File: config.mk
export PLATFORM = asap7
export DESIGN_NAME = imem_loader
export DESIGN_NICKNAME = d
export VERILOG_FILES = /design/src/rtl/imem_loader_pkg.sv /design/src/rtl/imem_loader_byte_word_packer.sv /design/src/rtl/imem_loader.sv
export SDC_FILE = /design/constraint.sdc
export NUM_CORES = 1
export LEC_CHECK = 0
export CAP_MARGIN = 20
export CORE_MARGIN = 1
export CORE_UTILIZATION = 40
export CORNER = BC
export CTS_BUF_LIST = BUFx4_ASAP7_75t_R
export DETAILED_ROUTE_END_ITERATION = 6
export DONT_BUFFER_PORTS = 1
export GPL_ROUTABILITY_DRIVEN = 0
export SLEW_MARGIN = 25
export SYNTH_ARGS = -nofsm -noshare
export SYNTH_HDL_FRONTEND = slang
export SYNTH_SLANG_ARGS = --single-unit
File: constraint.sdc
# times in ps, capacitances in fF
create_clock -name clk -period 280 [get_ports clk]
set_clock_uncertainty 10 [all_clocks]
set_input_delay 84 -clock clk [delete_from_list [all_inputs] [get_ports clk]]
set_output_delay 84 -clock clk [all_outputs]
set_load 2 [all_outputs]
File: src/rtl/imem_loader_pkg.sv
// Shared definitions for the instruction-memory boot loader.
//   state_e     : loader FSM states
//   ERR_*       : err_code encodings
//   COUNT_BYTES : bytes in the word-count field (also bytes per data word)
//   CSUM_BYTES  : bytes in the trailing checksum field
package imem_loader_pkg;

  typedef enum logic [2:0] {
    ST_IDLE,
    ST_COUNT,
    ST_DATA,
    ST_CHECK,
    ST_DONE,
    ST_ERROR
  } state_e;

  localparam logic [1:0] ERR_NONE    = 2'd0;
  localparam logic [1:0] ERR_COUNT   = 2'd1;
  localparam logic [1:0] ERR_CSUM    = 2'd2;
  localparam logic [1:0] ERR_TIMEOUT = 2'd3;

  localparam int unsigned COUNT_BYTES = 4;
  localparam int unsigned CSUM_BYTES  = 1;

  // States in which the loader is consuming the byte stream.
  function automatic logic is_active(state_e s);
    return (s == ST_COUNT) || (s == ST_DATA) || (s == ST_CHECK);
  endfunction

endpackage

File: src/rtl/imem_loader_byte_word_packer.sv
// Little-endian byte-to-word assembler; the first byte lands in [7:0].
//   clk, rst_n     : clock, async active-low reset
//   clr_i          : drop any partial word and restart at byte 0
//   en_i           : a byte is being accepted this cycle
//   byte_i         : the accepted byte
//   word_valid_c_o : combinational, high while the 4th byte of a word is accepted
//   word_c_o       : combinational, the completed word (valid with word_valid_c_o)
module byte_word_packer
  import imem_loader_pkg::*;
(
  input  logic        clk,
  input  logic        rst_n,
  input  logic        clr_i,
  input  logic        en_i,
  input  logic [7:0]  byte_i,
  output logic        word_valid_c_o,
  output logic [31:0] word_c_o
);

  localparam int unsigned CNT_W = $clog2(COUNT_BYTES);
  localparam int unsigned SR_W  = 8 * (COUNT_BYTES - 1);

  logic [CNT_W-1:0] cnt_q, cnt_d;
  logic [SR_W-1:0]  sr_q,  sr_d;

  // Bytes shift in from the top so earlier bytes settle in the low lanes.
  always_comb begin
    cnt_d = cnt_q;
    sr_d  = sr_q;
    if (clr_i) begin
      cnt_d = '0;
      sr_d  = '0;
    end else if (en_i) begin
      cnt_d = cnt_q + CNT_W'(1);
      sr_d  = {byte_i, sr_q[SR_W-1:8]};
    end
  end

  always_ff @(posedge clk or negedge rst_n) begin
    if (!rst_n) begin
      cnt_q <= '0;
      sr_q  <= '0;
    end else begin
      cnt_q <= cnt_d;
      sr_q  <= sr_d;
    end
  end

  assign word_c_o       = {byte_i, sr_q};
  assign word_valid_c_o = en_i && !clr_i && (cnt_q == CNT_W'(COUNT_BYTES - 1));

endmodule

File: src/rtl/imem_loader.sv
// Boot-time instruction-memory writer: consumes a framed byte stream
// (count, little-endian words, XOR checksum), writes each word and holds
// the CPU in reset until the image is complete and verified.
//   clk, rst_n        : clock, async active-low reset
//   start             : begin a load (only honoured in IDLE/DONE/ERROR)
//   rx_data/rx_valid  : byte stream in; rx_ready accepts it
//   mem_we/addr/wdata : one-cycle instruction-memory write
//   cpu_hold          : CPU reset hold
//   done/error        : sticky completion / abort status; err_code qualifies error
module imem_loader
  import imem_loader_pkg::*;
#(
  parameter int unsigned DEPTH          = 16384,
  parameter int unsigned TIMEOUT_CYCLES = 1000000,
  parameter logic        BOOT_HOLD      = 1'b0
) (
  input  logic        clk,
  input  logic        rst_n,
  input  logic        start,
  input  logic [7:0]  rx_data,
  input  logic        rx_valid,
  output logic        rx_ready,
  output logic        mem_we,
  output logic [31:0] mem_addr,
  output logic [31:0] mem_wdata,
  output logic        cpu_hold,
  output logic        done,
  output logic        error,
  output logic [1:0]  err_code
);

  localparam int unsigned IDX_W  = $clog2(DEPTH + 1);
  localparam int unsigned TMO_W  = $clog2(TIMEOUT_CYCLES + 1);
  localparam int unsigned CSUM_W = 8 * CSUM_BYTES;

  state_e            state_q,     state_d;
  logic              rx_ready_q,  rx_ready_d;
  logic              mem_we_q,    mem_we_d;
  logic [31:0]       mem_addr_q,  mem_addr_d;
  logic [31:0]       mem_wdata_q, mem_wdata_d;
  logic              cpu_hold_q,  cpu_hold_d;
  logic              done_q,      done_d;
  logic              error_q,     error_d;
  logic [1:0]        err_code_q,  err_code_d;
  logic [CSUM_W-1:0] csum_q,      csum_d;
  logic [IDX_W-1:0]  widx_q,      widx_d;
  logic [IDX_W-1:0]  nwords_q,    nwords_d;
  logic [TMO_W-1:0]  tmo_q,       tmo_d;

  logic        accept_c;
  logic        start_ok_c;
  logic        pk_en_c;
  logic        word_valid_c;
  logic [31:0] word_c;

  assign accept_c   = rx_valid && rx_ready_q;
  assign start_ok_c = start && ((state_q == ST_IDLE) || (state_q == ST_DONE) ||
                                (state_q == ST_ERROR));
  assign pk_en_c    = accept_c && ((state_q == ST_COUNT) || (state_q == ST_DATA));

  // Shared assembler: the count field and every data word are 4 LE bytes.
  byte_word_packer u_packer (
    .clk            (clk),
    .rst_n          (rst_n),
    .clr_i          (start_ok_c),
    .en_i           (pk_en_c),
    .byte_i         (rx_data),
    .word_valid_c_o (word_valid_c),
    .word_c_o       (word_c)
  );

  // Next-state and registered-output logic.
  always_comb begin
    state_d     = state_q;
    mem_we_d    = 1'b0;
    mem_addr_d  = mem_addr_q;
    mem_wdata_d = mem_wdata_q;
    cpu_hold_d  = cpu_hold_q;
    done_d      = done_q;
    error_d     = error_q;
    err_code_d  = err_code_q;
    csum_d      = csum_q;
    widx_d      = widx_q;
    nwords_d    = nwords_q;
    tmo_d       = tmo_q;

    case (state_q)
      ST_IDLE, ST_DONE, ST_ERROR: begin
        if (start) begin
          state_d    = ST_COUNT;
          done_d     = 1'b0;
          error_d    = 1'b0;
          err_code_d = ERR_NONE;
          csum_d     = '0;
          widx_d     = '0;
          tmo_d      = '0;
          cpu_hold_d = 1'b1;
        end
      end
      ST_COUNT: begin
        if (word_valid_c) begin
          if ((word_c == 32'd0) || (word_c > 32'(DEPTH))) begin
            state_d    = ST_ERROR;
            error_d    = 1'b1;
            err_code_d = ERR_COUNT;
          end else begin
            nwords_d = IDX_W'(word_c);
            state_d  = ST_DATA;
          end
        end
      end
      ST_DATA: begin
        if (accept_c) begin
          csum_d = csum_q ^ rx_data;
          if (word_valid_c) begin
            mem_we_d    = 1'b1;
            mem_addr_d  = 32'(widx_q) << 2;
            mem_wdata_d = word_c;
            widx_d      = widx_q + IDX_W'(1);
            if (widx_d == nwords_q) begin
              state_d = ST_CHECK;
            end
          end
        end
      end
      ST_CHECK: begin
        if (accept_c) begin
          if (rx_data == csum_q) begin
            state_d    = ST_DONE;
            done_d     = 1'b1;
            cpu_hold_d = 1'b0;
          end else begin
            state_d    = ST_ERROR;
            error_d    = 1'b1;
            err_code_d = ERR_CSUM;
          end
        end
      end
      default: state_d = ST_IDLE;
    endcase

    // Inactivity watchdog; an accepted byte always beats the limit.
    if (is_active(state_q)) begin
      if (accept_c) begin
        tmo_d = '0;
      end else if (tmo_q == TMO_W'(TIMEOUT_CYCLES - 1)) begin
        state_d    = ST_ERROR;
        error_d    = 1'b1;
        err_code_d = ERR_TIMEOUT;
      end else begin
        tmo_d = tmo_q + TMO_W'(1);
      end
    end

    // Ready tracks the state being entered so it is high for every active cycle.
    rx_ready_d = is_active(state_d);
  end

  always_ff @(posedge clk or negedge rst_n) begin
    if (!rst_n) begin
      state_q     <= ST_IDLE;
      rx_ready_q  <= 1'b0;
      mem_we_q    <= 1'b0;
      mem_addr_q  <= '0;
      mem_wdata_q <= '0;
      cpu_hold_q  <= BOOT_HOLD;
      done_q      <= 1'b0;
      error_q     <= 1'b0;
      err_code_q  <= ERR_NONE;
      csum_q      <= '0;
      widx_q      <= '0;
      nwords_q    <= '0;
      tmo_q       <= '0;
    end else begin
      state_q     <= state_d;
      rx_ready_q  <= rx_ready_d;
      mem_we_q    <= mem_we_d;
      mem_addr_q  <= mem_addr_d;
      mem_wdata_q <= mem_wdata_d;
      cpu_hold_q  <= cpu_hold_d;
      done_q      <= done_d;
      error_q     <= error_d;
      err_code_q  <= err_code_d;
      csum_q      <= csum_d;
      widx_q      <= widx_d;
      nwords_q    <= nwords_d;
      tmo_q       <= tmo_d;
    end
  end

  assign rx_ready  = rx_ready_q;
  assign mem_we    = mem_we_q;
  assign mem_addr  = mem_addr_q;
  assign mem_wdata = mem_wdata_q;
  assign cpu_hold  = cpu_hold_q;
  assign done      = done_q;
  assign error     = error_q;
  assign err_code  = err_code_q;

endmodule
**After elaboration in Yosys (flattened, before gate mapping)**

Cells that the tools add are included.

- Latch bits: 0
- Memories kept: 0
- Memory bits (read-only): 0
- RAM bits: 0
- Flip-flop bits (word level): 141
- Bits of input ports: 12

- Div/mod/pow operators: 0
- Eq/ne operators: 17
- Add/subtract/negate cells: 3
- Reduce and logical (&&, ||, !) cells: 24
- $mul: 0
- Mux-type cells: 57
- Bitwise operators: 2
- Shifts and indexed selects: 0
- Magnitude comparators: 1

Operators with widths:

| operator | number |
|---|---|
| 20-bit two-way mux | 5 |
| 24-bit two-way mux | 2 |
| 15-bit two-way mux | 3 |
| 32-bit by 15-bit > comparator with 1-bit output, second input constant | 1 |
| 32-bit zero test | 1 |
| 3-bit two-way mux | 10 |
| 15-bit one-hot mux with 2 select lines | 1 |
| 20-bit by 1-bit adder with 20-bit output, second input constant | 1 |
| 20-bit == test, second input constant | 1 |
| 2-bit two-way mux | 10 |
| 1-bit two-way mux | 18 |
| 8-bit two-way mux | 2 |
| 8-bit one-hot mux with 2 select lines | 1 |
| 15-bit by 1-bit adder with 15-bit output, second input constant | 1 |
| 15-bit == test | 1 |
| 3-bit by 2-bit == test with 1-bit output, second input constant | 4 |
| 3-bit one-hot mux with 4 select lines | 1 |
| 3-bit AND reduction | 3 |
| 8-bit == test | 1 |
| 2-bit != test, second input constant | 4 |
| 4-bit AND reduction | 2 |
| 8-bit XOR | 1 |
| 1-bit logical OR | 7 |
| 3-bit by 1-bit == test with 1-bit output, second input constant | 2 |
| other kinds (13) | 21 |

**Longest topological paths before layout**

Gate-level depths: netlist of the first run.

- Depth after elaboration: 16
- Gate-level depth with buffers: 11
- Mapped depth without buffers: 7

**By module**

A second synthesis of the first run with hierarchy kept.

- Cell total of the unflattened synthesis: 777
- Area total of the unflattened synthesis: 110.939 µm²

By module, submodules not included:

| module | area each (µm²) | times used | cells each |
|---|---|---|---|
| imem_loader | 92.481 | 1 | 654 |
| byte_word_packer | 18.458 | 1 | 123 |

**Worst setup path before layout of the first run**

No wires, ideal clock.

- Path type: input to register
- Start: in rx_valid
- End: reg state_q[0]
- Setup time: 14.7 ps
- Path slack: -1.0 ps
- Stages on the path: 9
- Arrival time: 256.3 ps
- Path through: INVx1 OR5x1 BUFx6f OR3x1 BUFx6f INVx4 AND5x2 AND5x1 AO211x2

- Cells in the longest elaborated chain, start to end: 10
- Elaborated cells on any way between the ends: 12
- Those cells by class: mux: 8; reduce/logical: 4

RTL lines:

| item | line | RTL |
|---|---|---|
| from (decl) | imem_loader.sv:21 | `input logic rx_valid,` |
| 1-bit logical AND * | imem_loader.sv:56 | `assign accept_c = rx_valid && rx_ready_q;` |
| 1-bit logical AND | imem_loader.sv:59 | `assign pk_en_c = accept_c && ((state_q == ST_COUNT) \|\| (state_q == ST_DATA));` |
| 1-bit logical AND (2 in series) | imem_loader_byte_word_packer.sv:50 | `assign word_valid_c_o = en_i && !clr_i && (cnt_q == CNT_W'(COUNT_BYTES - 1));` |
| 3-bit two-way mux | imem_loader.sv:115 | `if (word_valid_c) begin` |
| 3-bit two-way mux | imem_loader.sv:113 | `if (accept_c) begin` |
| 3-bit one-hot mux with 4 select lines | imem_loader.sv:87 | `case (state_q)` |
| 3-bit two-way mux | imem_loader.sv:146 | `end else if (tmo_q == TMO_W'(TIMEOUT_CYCLES - 1)) begin` |
| 3-bit two-way mux | imem_loader.sv:144 | `if (accept_c) begin` |
| 3-bit two-way mux * | imem_loader.sv:143 | `if (is_active(state_q)) begin` |
| named net state_d[0] | imem_loader.sv:36 | `state_e state_q, state_d;` |
| to (signal assigned) | imem_loader.sv:175 | `state_q <= state_d;` |
| to (decl) | imem_loader.sv:36 |  |

Mark *: on every way through the listed nets, which the timed path passes. The rest lies on a longest branch.
A chain may end at the register's enable or synchronous reset.

**Worst setup path after layout of the first run**

- Start: reg widx_q[0]
- End: reg state_q[0]

- Cells in the longest elaborated chain, start to end: 9

RTL lines:

| item | line | RTL |
|---|---|---|
| from (decl) | imem_loader.sv:46 | `logic [IDX_W-1:0] widx_q, widx_d;` |
| from (signal assigned) | imem_loader.sv:185 | `widx_q <= widx_d;` |
| 15-bit by 1-bit adder with 15-bit output * | imem_loader.sv:119 | `widx_d = widx_q + IDX_W'(1);` |
| 15-bit == test * | imem_loader.sv:120 | `if (widx_d == nwords_q) begin` |
| 3-bit two-way mux * | imem_loader.sv:120 |  |
| 3-bit two-way mux * | imem_loader.sv:115 |  |
| 3-bit two-way mux * | imem_loader.sv:113 |  |
| 3-bit one-hot mux with 4 select lines * | imem_loader.sv:87 |  |
| 3-bit two-way mux | imem_loader.sv:146 |  |
| 3-bit two-way mux | imem_loader.sv:144 |  |
| 3-bit two-way mux * | imem_loader.sv:143 |  |
| named net state_d[0] | imem_loader.sv:36 |  |

Marks and branches as above.

==> flow_metrics.tcl, run 1 <==
set metrics [dict create \
    synth_seq_area_share_pct 48.03 \
    ys_seq_elements 141 \
    wl_m4_um 172 \
    cp_max_fo 9 \
    clk_latency_ps 58 \
    fillCellCount 1443 \
    worst_slack_ps 20.51 \
    max_cap_viol_count 0 \
    p_comb_share_pct 33.6 \
    worst-path-stages 6 \
    syn_inst 756 \
    n_antenna_cell 0 \
    setup_viol 0 \
    clk_pin_slew_ps 24 \
    worstSetupEndpointType "flip-flop" \
    die_h_um 18.68 \
    async_flop_share_pct 100.0 \
    stdcell_count 1039 \
    whs_path_depth 2 \
    fmax_mhz 3854 \
    dpl_cell_area_um2 120.0 \
    cp_slowest_cell "OR4x1" \
    clock_sinks 141 \
    dieWidth_um 18.68 \
    grt_pass1_wl_um 3441 \
    total_power_mw 2.067 \
    rsz0062_at_grt "no" \
    powerDensity_nw_per_um2 16630 \
    core_area_um2 273.9 \
    wl_per_cell_um 2.097 \
    cts_setup_buffers 0 \
    synthTopCellsByCount "DFFASRHQNx1 (141), INVx1 (93), OA21x2 (77)" \
    vias 7265 \
    r2r_cells 6 \
    report.final.slew_viol_count 0 \
    p_int_mw 1.203 \
    critPathKind "flip-flop to flip-flop" \
    grtUsagem3_pct 15.38 \
    worstHoldEndpoint "csum_q[4]" \
    r2r_slack_ps 21 \
    rows 61 \
    maxSlewHeadroom_pct 29.85 \
    drcViolationCount 0 \
    synth_most_common_cell "DFFASRHQNx1" \
    grt_max_degree 142 \
    cts_buffer_depth 2 \
    synth_area_per_cell_um2 0.1472 \
    initial_utilization_pct 40.63 \
    m2Wirelength_um 862 \
    wl_m3_um 1082 \
    ant_nets 0 \
    crit_required_ps 316 \
    synthFlopType "DFFASRHQNx1" \
    power_frac_seq_pct 41.4 \
    path_buf_inv 0 \
    first_iter_violations 153 \
    finalCritPeriodShare_pct 92.68 \
    swShare_pct 41.80 \
    place.port_buffers 0 \
    boundaryPins 83 \
    busiest_layer "M2" \
    dp_cells 1006 \
    dp_slack_ps 13.55 \
    grtUsagem2_pct 18.59 \
    ys_types 35 \
    finalSetupTns_ps 0 \
    cts_tree "built" \
    regToRegEndpoint "state_q[0]" \
    grt.overflow.total 0 \
    area_growth_pct 11.67 \
    cts_made_buffers 17 \
    vias_per_cell 6.992 \
    cpMostUsedCell "OR4x1" \
    cts_resized 0 \
    worstPathArrival_ps 295 \
    layout-drive-gt1-share_pct 23.99 \
    outcome "completed" \
    hpwl_um 1539 \
    fin_crit_ps 259.5 \
    synth_warnings 1 \
    dieArea_um2 348.9 \
    switching_power_mw 0.8640 \
    firstDrtPassIters 4 \
    synth_top_area_cell "DFFASRHQNx1" \
    synth_area_um2 111.3 \
    hold_buffers 0 \
    ir_drop_v 0.004847 \
    h-tree-depth 4 \
    tightest_slew_ps 224.5 \
    min_from "rx_data[4]" \
    totalWireLength_um 2179 \
    yosysTopAreaCellShare_pct 48.03 \
    synthTopCellsByArea "DFFASRHQNx1 (48%), OA21x2 (7.1%), NAND2x1 (5.3%), INVx1 (3.7%), BUFx2 (3.6%)" \
    leakagePower_nw 61.23 \
    final_area_um2 124.3 \
    critPathMaxStageDelay_ps 50 \
    use_m4_pct 2.390 \
    gr-usage-all-layers_pct 7.805 \
    crit_family "simple AND/OR/NAND/NOR gates" \
    pwr-share-clk_pct 25.0 \
    finalHoldViolCount 0 \
    hold_path_class "input port to flip-flop" \
    path_cells "OR4x1 -> OR4x1 -> XNOR2x2 -> AND5x2 -> AND5x1 -> AO211x2" \
    ctsRootBufferMaster "BUFx4" \
    r2r_start "widx_q[0]" \
    start_kind "flip-flop" \
    grt_pass1_vias 6444 \
    final_nets 916 \
]
==> layout make-up <==
class / instances / area, um2 / share of cell area (%)
clock inverters: 14 / 1.968 / 1.584
multi-input cells: 451 / 48.22 / 38.80
inverters: 96 / 4.345 / 3.496
well taps: 122 / 3.558 / 2.863
flip-flops and latches: 141 / 53.45 / 43.01
clock buffers: 18 / 1.837 / 1.478
repair buffers: 39 / 3.995 / 3.214
tie cells: 158 / 6.911 / 5.561
==> cell families after synthesis <==
family | after synthesis | synth area share (%)
AO/OA/AOI/OAI | 215 | 21.75
XOR/XNOR | 26 | 3.747
AND/OR/NAND/NOR | 210 | 17.83
other | 2 | 0.07861
buffers and inverters | 162 | 8.568
flip-flops | 141 | 48.03
==> sequential cells by signal (all words and copies together) (netlist names) <==
register        cells
mem_wdata          32
u_packer.sr_q      24
tmo_q              20
mem_addr           15
nwords_q           15
widx_q             15
csum_q              8
state_q             3
err_code            2
u_packer.cnt_q      2
cpu_hold            1
done                1
error               1
mem_we              1
rx_ready            1
==> metrics by stage <==
| step | hold WS (ps) | util, % |
|---|---|---|
| floorplan | 26.85 | - |
| CTS | 5.123 | 45.21 |
| global placement | 28.15 | 43.82 |
| detailed placement | 28.91 | 43.82 |
| finish | 12.81 | 45.37 |
| global route | 8.452 | 45.37 |
==> power groups by stage <==
stage	clock [mW]	sequential (mW)	combinational [mW]
CTS	0.525	0.857	0.679
finish	0.518	0.855	0.694
floorplan	0	0.828	0.643
global placement	0	0.874	0.675
detailed placement	0	0.874	0.677
global route	0.546	0.865	0.728
==> placed cells by master (no fill, tap or decap), types with 2 or more instances in the layout <==
cell,synthesis,routed
AND2x2,24,24
AND3x1,16,16
AND4x1,10,10
AND5x1,7,7
AO211x2,2,2
AO21x1,39,39
AO22x1,11,11
AO31x2,2,2
AO32x1,5,5
AOI21x1,31,31
BUFx3,7,34
BUFx4,0,18
BUFx6f,4,4
CKINVDCx5p33,0,2
DFFASRHQNx1,141,141
INVx1,93,92
INVx2,0,2
INVx3,0,2
INVx4,3,6
INVx5,0,5
NAND2x1,67,67
NOR2x1,15,15
NOR3x1,6,6
OA211x2,3,3
OA21x2,77,77
OAI21x1,20,20
OAI22x1,23,23
OR2x2,10,10
OR3x1,34,34
OR4x1,10,10
OR5x1,9,9
TIEHIx1,1,141
TIELOx1,1,17
XNOR2x2,14,14
XOR2x2,12,12
==> layer usage <==
layer,vias to the layer above,share of wire [%]
M1,2670,-
M3,354,50
M6,0,0
M7,-,0
M4,64,7.9
M2,4177,40
M5,0,2.8
==> worst max-delay path by stage <==
| stage | end | slack [ps] | start |
|---|---|---|---|
| after global routing | state_q[0] | 17 | widx_q[0] |
| final | state_q[0] | 21 | widx_q[0] |
| after global placement | widx_q[6] | 15 | rx_valid |
| after floorplan | state_q[0] | 2 | rx_valid |
| after CTS | state_q[0] | 22 | widx_q[0] |
| after detailed placement | widx_q[6] | 14 | rx_valid |
Power figures use the tool's default switching activity.
==> run 2: changes to the inputs <==
--- a/config.mk
+++ b/config.mk
@@ -7,12 +7,13 @@
 export LEC_CHECK = 0
 export CAP_MARGIN = 20
 export CORE_MARGIN = 1
-export CORE_UTILIZATION = 40
+export CORE_UTILIZATION = 45
 export CORNER = BC
 export CTS_BUF_LIST = BUFx4_ASAP7_75t_R
 export DETAILED_ROUTE_END_ITERATION = 6
 export DONT_BUFFER_PORTS = 1
 export GPL_ROUTABILITY_DRIVEN = 0
+export REMOVE_ABC_BUFFERS = 1
 export SLEW_MARGIN = 25
 export SYNTH_ARGS = -nofsm -noshare
 export SYNTH_HDL_FRONTEND = slang
==> flow_metrics.tcl, run 2 (same netlist as run 1, synthesis figures left out) <==
set metrics [dict create \
    initial_utilization_pct 46.18 \
    wl_per_cell_um 2.141 \
    regToRegEndpoint "state_q[0]" \
    powerDensity_nw_per_um2 16550 \
    worst_slack_ps 15.01 \
    r2r_slack_ps 15 \
    worstPathArrival_ps 296 \
    place.port_buffers 0 \
    power_frac_seq_pct 41.6 \
    rows 57 \
    outcome "completed" \
    fin_hold_ws_ps 16.08 \
    finalHoldViolCount 0 \
    first_iter_violations 108 \
    report.final.slew_viol_count 0 \
    worstSetupEndpointType "flip-flop" \
    cts_buffer_depth 2 \
    tightest_slew_ps 130.5 \
    min_from "rx_data[3]" \
    grt_pass1_vias 6838 \
    pwr-share-clk_pct 24.1 \
    switching_power_mw 0.8463 \
    vias 7338 \
    cts_tree "built" \
    mostFrequentLayoutCells "DFFASRHQNx1 (141), TIEHIx1 (141), INVx1 (93), OA21x2 (77), NAND2x1 (67)" \
    dpl_cell_area_um2 120.1 \
    cts_made_buffers 17 \
    max_cap_viol_count 0 \
    grt_max_degree 142 \
    fin_crit_ps 265.0 \
    dieArea_um2 314.2 \
    crit_required_ps 311 \
    clock_sinks 141 \
    area_growth_pct 11.24 \
    cts_resized 0 \
    dieWidth_um 17.73 \
    p_int_mw 1.203 \
    largest_reg_flops 32 \
    hpwl_um 1579 \
    finalCritPeriodShare_pct 94.64 \
    startpoint "widx_q[2]" \
    ir_drop_v 0.004700 \
    setup_viol 0 \
    grt.overflow.total 0 \
    cp_max_fo 8 \
    ant_nets 0 \
    h-tree-depth 4 \
    p_comb_share_pct 34.3 \
    gr-usage-all-layers_pct 8.557 \
    final_nets 920 \
    die_h_um 17.73 \
    whs_path_depth 2 \
    hold_path_class "input port to flip-flop" \
    fmax_mhz 3774 \
    grt_pass1_wl_um 3551 \
    vias_per_cell 7.090 \
    worstHoldEndpoint "csum_q[3]" \
    wl_m3_um 1102 \
    critPathKind "flip-flop to flip-flop" \
    r2r_start "widx_q[2]" \
    drcViolationCount 0 \
    totalWireLength_um 2216 \
    m2Wirelength_um 875 \
    clk_pin_slew_ps 21 \
    wl_m4_um 183 \
    r2r_cells 6 \
    core_area_um2 241.0 \
    final_area_um2 123.8 \
    layout-drive-gt1-share_pct 24.21 \
    boundaryPins 83 \
    leakagePower_nw 61.43 \
    n_antenna_cell 0 \
    ctsRootBufferMaster "BUFx4" \
    maxSlewHeadroom_pct 59.23 \
    cts_setup_buffers 0 \
    start_kind "flip-flop" \
    clk_latency_ps 56 \
    fillCellCount 1302 \
    swShare_pct 41.30 \
    dp_slack_ps 9.948 \
    firstDrtPassIters 4 \
    rsz0062_at_grt "no" \
]
## run 2: power groups by stage
stage / logic [mW] / registers [mW] / clock network, mW
2_1_floorplan: 0.541 / 0.874 / 0
3_3_place_gp: 0.679 / 0.868 / 0
3_5_place_dp: 0.684 / 0.870 / 0
4_1_cts: 0.686 / 0.854 / 0.499
5_1_grt: 0.737 / 0.861 / 0.522
6_report: 0.703 / 0.852 / 0.494
## run 2: worst max-delay path: stages, from the launching register on
cell,delay [ps]
DFFASRHQNx1,46
OR4x1,47
OR4x1,42
XNOR2x2,25
AND5x2,25
AND5x1,31
AO211x2,21
## run 2: final cells by class
| type | instances | area, um2 | share of cell area (%) |
|---|---|---|---|
| flip-flops and latches | 141 | 53.45 | 43.18 |
| multi-input cells | 451 | 48.22 | 38.95 |
| tie cells | 158 | 6.911 | 5.582 |
| repair buffers | 43 | 4.330 | 3.498 |
| inverters | 96 | 4.330 | 3.498 |
| well taps | 114 | 3.324 | 2.685 |
| clock buffers | 19 | 1.939 | 1.566 |
| clock inverters | 13 | 1.298 | 1.048 |
## run 2: routing by layer
metal	GRT usage (%)	part of all wire [%]	vias up
M1	-	-	2678
M7	0	0	-
M5	1.882	2.5	0
M2	20.35	39	4236
M6	0	0	0
M4	2.867	8.3	61
M3	16.91	50	363
## run 2: timing repair
item,4_1_cts,5_1_grt
endpoints found under the hold margin,0,33
hold buffers,0,1
endpoints found under the setup margin,0,0
## run 2: worst max-delay path by stage
stage	cells after the start	to	slack (ps)
after detailed placement	7	widx_q[7]	10
after global placement	7	widx_q[2]	10
after CTS	6	state_q[0]	15
after floorplan	7	state_q[0]	-157
after global routing	6	state_q[0]	10
final	6	state_q[0]	15
## run 2: per-stage QoR
step           utilization [%]  total power, mW  cells  TNS (ps)
4_1_cts                  51.16            2.039   1033         0
5_1_grt                  51.37            2.120   1035         0
6_report                 51.37            2.049   1035         0
3_5_place_dp             49.81            1.554   1001         0
3_3_place_gp             49.81            1.547   1001         0
2_1_floorplan                -            1.415    846     -6854
==> run 3: changes to the inputs <==
--- a/config.mk
+++ b/config.mk
@@ -13,6 +13,7 @@
 export DETAILED_ROUTE_END_ITERATION = 6
 export DONT_BUFFER_PORTS = 1
 export GPL_ROUTABILITY_DRIVEN = 0
+export PLACE_DENSITY = 0.73
 export REMOVE_ABC_BUFFERS = 1
 export SLEW_MARGIN = 25
 export SYNTH_ARGS = -nofsm -noshare
==> constraint.sdc (replaced) <==
# times in ps, capacitances in fF
create_clock -name clk -period 250 [get_ports clk]
set_clock_uncertainty 10 [all_clocks]
set_input_delay 75 -clock clk [delete_from_list [all_inputs] [get_ports clk]]
set_output_delay 75 -clock clk [all_outputs]
set_load 2 [all_outputs]
==> flow_metrics.tcl, run 3 (same netlist as run 1, synthesis figures left out) <==
set metrics [dict create \
    outcome "completed" \
    dieWidth_um 17.73 \
    hpwl_um 1532 \
    grt_max_degree 41 \
    clock_sinks 141 \
    rows 57 \
    dieArea_um2 314.2 \
    finalCritPeriodShare_pct 98.69 \
    ir_drop_v 0.005707 \
    fmax_mhz 4053 \
    mostFrequentLayoutCells "DFFASRHQNx1 (141), TIEHIx1 (141), INVx1 (93), OA21x2 (77), BUFx3 (71)" \
    vias_per_cell 6.994 \
    first_iter_violations 220 \
    powerDensity_nw_per_um2 18330 \
    total_power_mw 2.347 \
    initial_utilization_pct 46.18 \
    place.port_buffers 0 \
    finalHoldViolCount 0 \
    cts_tree "built" \
    maxSlewHeadroom_pct 56.00 \
    critPathKind "flip-flop to flip-flop" \
    worstSetupEndpointType "flip-flop" \
    grt_pass1_wl_um 3496 \
    post-route-util_pct 53.15 \
    drcViolationCount 0 \
    grt_pass1_vias 6776 \
    hold_path_class "input port to async pin" \
    report.final.slew_viol_count 0 \
    clk_latency_ps 57 \
    cts_buffer_depth 2 \
    cp_max_fo 6 \
    fin_hold_ws_ps 3.130 \
    core_area_um2 241.0 \
    start_kind "flip-flop" \
    totalWireLength_um 2173 \
    r2r_start "widx_q[3]" \
    tightest_slew_ps 140.8 \
    fin_crit_ps 246.7 \
    clk_pin_slew_ps 20 \
    rsz0062_at_grt "no" \
    n_antenna_cell 0 \
    final_nets 965 \
    ant_nets 0 \
    finalSetupTns_ps 0 \
    setup_viol 0 \
    area_growth_pct 15.11 \
    regToRegEndpoint "state_q[0]" \
    cts_made_buffers 17 \
    max_cap_viol_count 0 \
    die_h_um 17.73 \
    h-tree-depth 4 \
    leakagePower_nw 67.65 \
    grt.overflow.total 0 \
    firstDrtPassIters 4 \
    vias 7553 \
    crit_required_ps 282 \
    ctsRootBufferMaster "BUFx4" \
    r2r_slack_ps 3 \
    worstPathArrival_ps 278 \
    gr-usage-all-layers_pct 8.479 \
    wl_per_cell_um 2.012 \
    fillCellCount 1240 \
    r2r_cells 7 \
    largest_reg_flops 32 \
    layout-drive-gt1-share_pct 27.95 \
    boundaryPins 83 \
]
[run 3: cell types whose count changed in the layout (fill, tap and decap cells not counted), moves of 2 or more]
cell | before | now
BUFx3 | 37 | 71
BUFx6f | 4 | 11
BUFx2 | 1 | 6
BUFx4 | 19 | 17
INVx2 | 4 | 2
INVx5 | 4 | 6
[run 3: stage by stage]
stage,area (um2),std cells,setup WS (ps)
5_1_grt,128.1,1080,0.8281
2_1_floorplan,112.9,846,-177.8
4_1_cts,127.5,1077,2.426
6_report,128.1,1080,3.284
3_5_place_dp,123.7,1039,0.6024
3_3_place_gp,123.7,1039,1.630
[run 3: area by class of cell]
cell class / instances / area (um2) / area share, %
Clock buffer: 17 / 1.735 / 1.354
Clock inverter: 15 / 1.575 / 1.229
Inverter: 96 / 4.330 / 3.380
Multi-Input combinational cell: 451 / 48.52 / 37.88
Sequential cell: 141 / 53.45 / 41.73
Tap cell: 114 / 3.324 / 2.595
Tie cell: 158 / 6.911 / 5.395
Timing Repair Buffer: 88 / 8.252 / 6.442
[run 3: worst max path at each step]
stage	start	to	slack, ps	depth (start not counted)
finish	widx_q[3]	state_q[0]	3	7
global route	widx_q[1]	state_q[0]	0.8	7
CTS	widx_q[0]	state_q[0]	2	7
detailed placement	rx_valid	state_q[0]	0.6	7
global placement	rx_valid	state_q[0]	2	7
floorplan	rx_valid	state_q[0]	-178	7
[run 3: layer usage]
metal  global-route usage, %  vias to the layer above  routed length [um]
M7                         0                        -                   0
M2                     20.39                     4238                 814
M1                         -                     2768                   -
M5                     2.187                        0                  56
M3                     16.50                      484                1049
M4                     2.646                       63                 254
M6                         0                        0                   0
[run 3: timing repair]
item / 4_1_cts / 5_1_grt
gates resized for setup: 0 / 5
hold buffers: 6 / 0
pin swaps: 1 / 5
setup buffers: 0 / 4
hold endpoints to repair: 23 / 0
endpoints found under the setup margin: 1 / 1
[run 3: power by group]
part           internal, mW  switching, mW
Sequential            0.801          0.113
Combinational         0.373          0.500
Clock                 0.202          0.358
[run 3: worst max-delay path: stages, from the launching register on]
cell,delay (ps)
DFFASRHQNx1,45
OR4x1,30
BUFx6f,16
OR4x1,31
XNOR2x2,23
AND5x2,26
AND5x2,30
AO211x2,20
